### src/rtl/clk_div_monitor.sv
// clk_div_monitor: measures period and high time of a synchronous divided clock and flags mismatches.
module clk_div_monitor #(
  parameter int LOCK_CNT = 4,
  parameter int CNT_W = 11
) (
  input  logic             i_clk,
  input  logic             i_rst_b,
  input  logic             i_div_clk,
  input  logic             i_en,
  input  logic [9:0]       i_exp_div_num,
  input  logic             i_err_clr,
  output logic [CNT_W-1:0] o_period,
  output logic [CNT_W-1:0] o_high_cnt,
  output logic             o_valid,
  output logic             o_locked,
  output logic             o_err_period,
  output logic             o_err_duty,
  output logic             o_err_timeout
);
  typedef enum logic [1:0] {IDLE, ARM, MEASURE} state_t;
  localparam logic [CNT_W-1:0] MAX = '1;
  state_t state;
  logic prev;
  logic [CNT_W-1:0] pcnt, hcnt;
  logic [10:0] exp_p;
  logic [3:0] good;
  logic rise, meas, changed, good_p, good_d, set_p, set_d, set_t;
  logic [10:0] exp_now;
  logic [3:0] good_inc;
  assign rise = i_div_clk & ~prev;
  assign meas = i_en && state == MEASURE && rise;
  assign exp_now = {1'b0, i_exp_div_num} + 11'd1;
  // a change of the expected divisor since the last rise voids the period just ended
  assign changed = exp_now != exp_p;
  assign good_p = 32'(pcnt) == 32'(exp_p);
  assign good_d = hcnt == (pcnt >> 1) || hcnt == pcnt - (pcnt >> 1);
  assign good_inc = good == 4'(LOCK_CNT) ? good : good + 4'd1;
  assign set_p = meas && !changed && !good_p;
  assign set_d = meas && !changed && good_p && !good_d;
  assign set_t = i_en && state == MEASURE && !rise && pcnt == MAX;
  always_ff @(posedge i_clk or negedge i_rst_b) begin
    if (!i_rst_b) begin
      state <= IDLE;
      prev <= 1'b0;
      pcnt <= '0;
      hcnt <= '0;
      exp_p <= '0;
      good <= '0;
      o_period <= '0;
      o_high_cnt <= '0;
      o_valid <= 1'b0;
      o_locked <= 1'b0;
      o_err_period <= 1'b0;
      o_err_duty <= 1'b0;
      o_err_timeout <= 1'b0;
    end else begin
      prev <= i_div_clk;
      o_valid <= 1'b0;
      o_err_period <= set_p | (o_err_period & ~i_err_clr);
      o_err_duty <= set_d | (o_err_duty & ~i_err_clr);
      o_err_timeout <= set_t | (o_err_timeout & ~i_err_clr);
      if (!i_en) begin
        state <= IDLE;
        good <= '0;
        o_locked <= 1'b0;
      end else if (state == IDLE) begin
        state <= ARM;
      end else if (rise) begin
        state <= MEASURE;
        pcnt <= CNT_W'(1);
        hcnt <= CNT_W'(1);
        exp_p <= exp_now;
        if (state == MEASURE) begin
          if (!changed) begin
            o_period <= pcnt;
            o_high_cnt <= hcnt;
            o_valid <= 1'b1;
          end
          good <= (!changed && good_p && good_d) ? good_inc : '0;
          o_locked <= !changed && good_p && good_d && good_inc == 4'(LOCK_CNT);
        end
      end else if (state == MEASURE) begin
        if (pcnt == MAX) begin
          state <= ARM;
          good <= '0;
          o_locked <= 1'b0;
        end else begin
          pcnt <= pcnt + CNT_W'(1);
          hcnt <= (i_div_clk && hcnt != MAX) ? hcnt + CNT_W'(1) : hcnt;
        end
      end
    end
  end
endmodule

### config.mk
export PLATFORM = ihp-sg13g2
export DESIGN_NAME = clk_div_monitor
export DESIGN_NICKNAME = d
export VERILOG_FILES = /design/src/rtl/clk_div_monitor.sv
export SDC_FILE = /design/constraint.sdc
export NUM_CORES = 1
export LEC_CHECK = 0
export CORE_MARGIN = 35
export CORE_UTILIZATION = 68
export DETAILED_ROUTE_END_ITERATION = 8
export DONT_BUFFER_PORTS = 1
export PLACE_DENSITY = 0.86
export RECOVER_POWER = 100
export REMOVE_ABC_BUFFERS = 1
export SETUP_SLACK_MARGIN = 0.05
export SLEW_MARGIN = 25
export SYNTH_ARGS = -nofsm -noshare
export SYNTH_HDL_FRONTEND = slang
export SYNTH_SLANG_ARGS = --single-unit
### constraint.sdc
create_clock -name i_clk -period 3.1 [get_ports i_clk]
set_input_delay 0.155 -clock i_clk [delete_from_list [all_inputs] [get_ports i_clk]]
set_output_delay 0.155 -clock i_clk [all_outputs]
set_load 0.02 [all_outputs]
==> results of run 1 <==
-- report_power, final --
| part | switching, mW | total (mW) | internal, mW |
|---|---|---|---|
| Combinational | 0.229 | 0.413 | 0.184 |
| Sequential | 0.0897 | 1.37 | 1.28 |
| Clock | 0.250 | 0.651 | 0.401 |
| Total | 0.569 | 2.44 | 1.87 |
-- layout make-up --
type,instances,share of cell area
multi-input combinational,350,0.458
inverter,22,0.0149
timing repair buffer,48,0.0593
clock buffer,17,0.0489
sequential,67,0.410
clock inverter,13,0.00883
-- metal layers --
layer   vias to the layer above  wire, um  share of wire
Metal5                        -         0              0
Metal3                      128      6280           0.45
Metal1                     1754         -              -
Metal2                     1595      7170           0.51
Metal4                        0       585          0.042
-- sequential cells by signal (all words and copies together) (netlist names), 2 cells and up --
register / flops
state: 2
good: 4
exp_p: 11
o_high_cnt: 11
o_period: 11
pcnt: 11
hcnt: 11
-- synthesized netlist by cell type --
| master | instances | share of area |
|---|---|---|
| dfrbpq_1 | 67 | 0.44 |
| or3_1 | 7 | 0.012 |
| and4_1 | 1 | 0.0019 |
| or2_1 | 5 | 0.0060 |
| xnor2_1 | 24 | 0.046 |
| nor4_1 | 8 | 0.012 |
| and2_1 | 12 | 0.014 |
| a21o_1 | 7 | 0.012 |
| xor2_1 | 20 | 0.039 |
| nand3_1 | 21 | 0.025 |
| and3_1 | 5 | 0.0084 |
| nor2_1 | 32 | 0.031 |
| nor4_2 | 1 | 0.0029 |
| nand2_1 | 52 | 0.050 |
| nor3_2 | 2 | 0.0043 |
| buf_2 | 13 | 0.016 |
| nor3_1 | 13 | 0.016 |
| a22oi_1 | 6 | 0.0087 |
| mux2_1 | 23 | 0.056 |
| buf_4 | 4 | 0.0077 |
| inv_1 | 22 | 0.016 |
| buf_1 | 21 | 0.020 |
| nand2b_1 | 7 | 0.0084 |
| a21oi_1 | 15 | 0.018 |
| nor2b_1 | 12 | 0.014 |
| nand4_1 | 18 | 0.026 |
| a221oi_1 | 7 | 0.014 |
| nand3b_1 | 5 | 0.0084 |
| or4_1 | 1 | 0.0019 |
| o21ai_1 | 46 | 0.056 |
| buf_8 | 4 | 0.013 |
-- cells by family (layout without fill, tap and decap cells) --
kind of cell,count (synthesis),count (layout),share of synthesized area
compound gates,81,81,0.108
xor+xnor,44,44,0.0850
buf+inv,64,100,0.0722
flops,67,67,0.437
mux,23,23,0.0555
simple gates,202,202,0.243
-- through the flow --
step,util,instances
finish,0.750,517
global route,0.750,517
CTS,0.745,506
detailed placement,0.680,462
global placement,0.680,462
floorplan,-,439
-- how the worst max path moves through the flow --
stage	startpoint	to	slack, ns	cells after the start
after floorplan	i_exp_div_num[0]	o_err_duty	0.36	7
after global placement	i_exp_div_num[0]	o_period[4]	0.75	8
after detailed placement	i_exp_div_num[0]	o_period[4]	0.68	8
after CTS	prev	hcnt[1]	0.84	9
after global routing	pcnt[2]	hcnt[1]	0.51	10
final	pcnt[2]	hcnt[1]	0.72	10
-- worst reg2reg max path: cells and delay by family (launching register included) --
kind,cells,stage delay [ns]
simple gates,3,0.75
flops,1,0.29
mux,1,0.10
compound gates,3,0.56
buf+inv,3,0.56
-- what timing repair did --
action / 4_1_cts / 5_1_grt
endpoints found under the hold margin: 82 / 0
setup endpoints to repair: 0 / 0
hold buffers: 14 / 0
==> metrics, run 1 <==
WP data required=3.31 ns; CTS tree=done; Yosys reg bits=67; CTS buffer count=17; DR WL/cell=27.1 um; status=finished with violations; Port Buf Inserts=0; antenna violations before repair=0; FF+latch area=0.00328 mm^2; finished layout cell area=0.00801 mm^2; max cap viols=0; Initial DRC Count=175; final hold vios=0; Die X=175 um; clock tree buffer depth=2; Max stage delay cell, worst path=nor4_1; peak supply drop=4.83 mV; Hold EP=o_valid; Die H=175 um; post-CTS setup buffers=0; total power draw=2.44 mW; I/O pin cnt=42; Worst Setup Start Kind=flip-flop; CTS H-tree depth=4; min cycle time layout=2.38 ns; Synth Area per Inst=15.6 um^2; vias in the first global route=3288; CP most frequent cell=buf_1; DP Worst Slack=0.677 ns; worst hold path startpoint=i_en; Buf/Inv on CP=3; critical path peak fanout=7; crit path DAT=2.58 ns; Metal3 Resource Use GR=0.0949; GR Util Metal4=0.000283; grt total ovfl=0; drt total wl=14000 um; min-delay worst type=in -> reg; Vias=3477; Hold Slack=0.00617 ns; Area Overhead vs Synth=6.61%; Post-layout nets=521; Slew headroom=0.773; n_diodes=0; Clock transition at path regs=0.03 ns; Worst Tran Pin Value=0.569 ns; post-route setup TNS=0 ns; drt first pass iters=4; busiest grt layer=Metal2; r2r worst-path depth=10; placed cell area=0.00726 mm^2; Starting Density=0.704; gr usage total=0.0601; YS warnings=1; sequential fraction of the synthesis area=0.437; full die area=0.0307 mm^2; CP Class=reg -> reg; RSZ-0062 raised after global routing=no; failing checks=max-fanout violations; # DRC=0; Syn Inst Count=481; Slew Limit Fails=0; core area=0.0107 mm^2; Metal2 Usage GRT=0.151; hold path cells=2; Multi-input gate area=0.00367 mm^2; Cell Pwr Density=304 mW/mm^2; RD Place Congestion=0.494; site row count=27; delay-heaviest family, CP=simple AND/OR/NAND/NOR gates; maximum operating frequency=0.421 GHz; Register-to-Register Setup Slack=0.72 ns; clock latency on the worst-skew pair=0.34 ns; worst r2r src=pcnt[2]; static leakage=217 nW; ratio of cells with drive above 1 in the final layout=0.0348; most frequent cells in the layout=dfrbpq_1, nand2_1, o21ai_1, inv_1, buf_1; Post-Synthesis Cell Area=0.00752 mm^2; Tapcell Cnt=0; DR vias/cell=6.73; largest net degree at the start of global routing=67; most common cell after layout, fill and taps aside=dfrbpq_1; post-CTS sizing=0; DRT antenna net count=0; crit-path cells=nand3_1 -> buf_1 -> nor4_1 -> a221oi_1 -> o21ai_1 -> buf_1 -> buf_1 -> or2_1 -> mux2_1 -> o21ai_1; fillcell total=451; global-route wire length before repair=21400 um; Synth cell types=31; reg2reg end=hcnt[1]; final setup margin=0.723 ns; final setup fails=0; max-fanout violation count=1; clk_skew=0.00839 ns; CP endpoint kind=flip-flop; DP HPWL=10100 um; CTS Sinks=67; Slowest Stage Delay on Critical Path=0.44 ns; Tcrit/Tclk final=0.767; CTS root buf=buf_4
No activity file was read; power rests on OpenSTA's default activity.
==> run 2, diff against run 1 <==
CORE_UTILIZATION = 57   (was 68)
PLACE_DENSITY = 0.77   (was 0.86)
clock period = 2 ns   (was 3.1 ns; I/O delays follow)
==> run 2 against run 1 <==
  * The flow still finishes with violations (max-fanout violations)
  * Sequential cell count is the same
  * Clock power increased by 57%
  * First-iteration DRC count increased by 1.7%
  * Setup slack got worse by 0.49 ns
  * Total power increased by 57%
  * Core utilization shrank 9.9 points
  * Non-clock buffer count increased by 21
  * Clock skew rose by 0.00086 ns
  * Register-to-register slack worse by 0.49 ns
  * Count of clock-buffer cells in the layout unchanged
  * Sequential power grew 54%
  * Critical endpoint is now hcnt[5]
  * Largest power group unchanged
==> metrics, run 2 (same netlist as run 1, synthesis figures left out) <==
wire length on Metal2=7400 um (+3.3%); worst hold path startpoint=i_div_clk; max-fanout violation count=1 (unchanged); Cell Pwr Density=466 mW/mm^2 (+53%); DR WL/cell=27.7 um (+2.0%); final hold vios=0 (unchanged); Worst Tran Pin Value=0.333 ns (-0.236 ns); WP data required=2.21 ns (-1.10 ns); gr usage total=0.0578 (-0.00228); CTS buffer count=17 (unchanged); maximum operating frequency=0.567 GHz (+35%); DR WL Metal3=6920 um (+10%); vias in the first global route=3463 (+5.3%); post-route insts no fill=538 (+4.1%); peak supply drop=7.38 mV (+53%); Die H=185 um (+5.5%); hold buffers post-CTS=16 (+2); cell total after placement=481 (+4.1%); failing checks=max-fanout violations; drt first pass iters=4 (unchanged); Vias=3542 (+1.9%); worst r2r src=pcnt[2]; finished layout cell area=0.00819 mm^2 (+2.2%); DP HPWL=10600 um (+5.7%); Worst Setup Start Kind=flip-flop; final setup fails=0 (unchanged); post-CTS setup buffers=0 (unchanged); RD Place Congestion=0.504 (+1.9%); CTS H-tree depth=4 (unchanged); DRT antenna net count=0 (unchanged); Max Used Layer=Metal4; CP endpoint kind=flip-flop; core area=0.0126 mm^2 (+18%); static leakage=317 nW (+47%); most frequent cells in the layout=dfrbpq_1, nand2_1, buf_1, o21ai_1, inv_1; WL Metal4=570 um (-2.6%); clock tree buffer depth=2 (unchanged); Register-to-Register Setup Slack=0.24 ns (-0.49 ns); post-CTS sizing=0 (unchanged); Port Buf Inserts=0 (unchanged); Hold EP=o_valid; Die X=185 um (+5.5%); Initial DRC Count=178 (+1.7%); antenna violations before repair=0 (unchanged); Slew headroom=0.867 (+0.0942); status=finished with violations; n_diodes=0 (unchanged); drt total wl=14900 um (+6.2%); most common cell after layout, fill and taps aside=dfrbpq_1; min cycle time layout=1.76 ns (-0.614 ns); I/O pin cnt=42 (unchanged); grt total ovfl=0 (unchanged); full die area=0.0342 mm^2 (+11%); site row count=29 (+7.4%); crit path DAT=1.98 ns (-0.60 ns); critical path peak fanout=8 (+1); Area Overhead vs Synth=9.00%; post-route setup TNS=0 ns (unchanged); Clock transition at path regs=0.03 ns (about the same); RSZ-0062 raised after global routing=no; min-delay worst type=in -> reg; Tcrit/Tclk final=0.882 (+0.115); Post-layout nets=542 (+4.0%); reg2reg end=hcnt[5]; placed cell area=0.00740 mm^2 (+1.9%); DR vias/cell=6.58 (-2.1%); clock latency on the worst-skew pair=0.33 ns (about the same); global-route wire length before repair=22900 um (+6.7%); Slew Limit Fails=0 (unchanged); hold path cells=3 (+1); CTS root buf=buf_4; max cap viols=0 (unchanged); r2r worst-path depth=9 (-1); largest net degree at the start of global routing=68 (+1.5%); CP Class=reg -> reg; # DRC=0 (unchanged); CTS tree=done; clk_skew=0.00924 ns (+0.000855 ns); Tapcell Cnt=0 (unchanged); ratio of cells with drive above 1 in the final layout=0.0372 (+0.00236); Starting Density=0.598 (-0.106); CTS Sinks=67 (unchanged)
## run 2: metal layers
layer | vias to the layer above | track usage
Metal5 | - | 0
Metal4 | 0 | 0
Metal3 | 101 | 0.0980
Metal2 | 1640 | 0.137
Metal1 | 1801 | -
## run 2: worst max path at each step
| stage | from | to | slack, ns | cells after the start |
|---|---|---|---|---|
| 5_1_grt | pcnt[4] | hcnt[2] | 0.06 | 9 |
| 3_5_place_dp | i_exp_div_num[0] | o_high_cnt[2] | 0.22 | 8 |
| 4_1_cts | i_rst_b | o_high_cnt[3] | 0.09 | 1 |
| 3_3_place_gp | i_exp_div_num[0] | o_high_cnt[8] | 0.29 | 8 |
| 6_report | pcnt[2] | hcnt[5] | 0.24 | 9 |
| 2_1_floorplan | i_exp_div_num[0] | o_err_duty | -0.69 | 7 |
## run 2: through the flow
stage               utilization  hold slack, ns  worst slack (ns)  power, mW
finish                    0.652          0.0322             0.237       3.82
global route              0.652          0.0165            0.0557       3.99
CTS                       0.646          0.0197            0.0921       3.83
detailed placement        0.589           0.134             0.219       2.76
global placement          0.589           0.134             0.288       2.74
floorplan                     -           0.132            -0.686       2.57
## run 2: worst max-delay path, stage by stage, from the launching register on
cell and delay, ns:
dfrbpq_1 0.18, nand3_1 0.18, buf_1 0.20, nor4_1 0.23, a221oi_1 0.20, o21ai_1 0.19
buf_2 0.19, nor2_1 0.05, mux2_1 0.12, a21o_1 0.11
## run 2: cell type report
type / instances / area [um^2]
Fill cell: 637 / 4380
Clock buffer: 17 / 392
Inverter: 22 / 120
Sequential cell: 67 / 3280
Clock inverter: 13 / 70.8
Multi-Input combinational cell: 350 / 3680
Timing Repair Buffer: 69 / 648
## run 2: report_power, final
group	switching (mW)	internal [mW]	total [mW]
combinational	0.386	0.306	0.693
sequential	0.125	1.99	2.11
clock	0.395	0.621	1.02
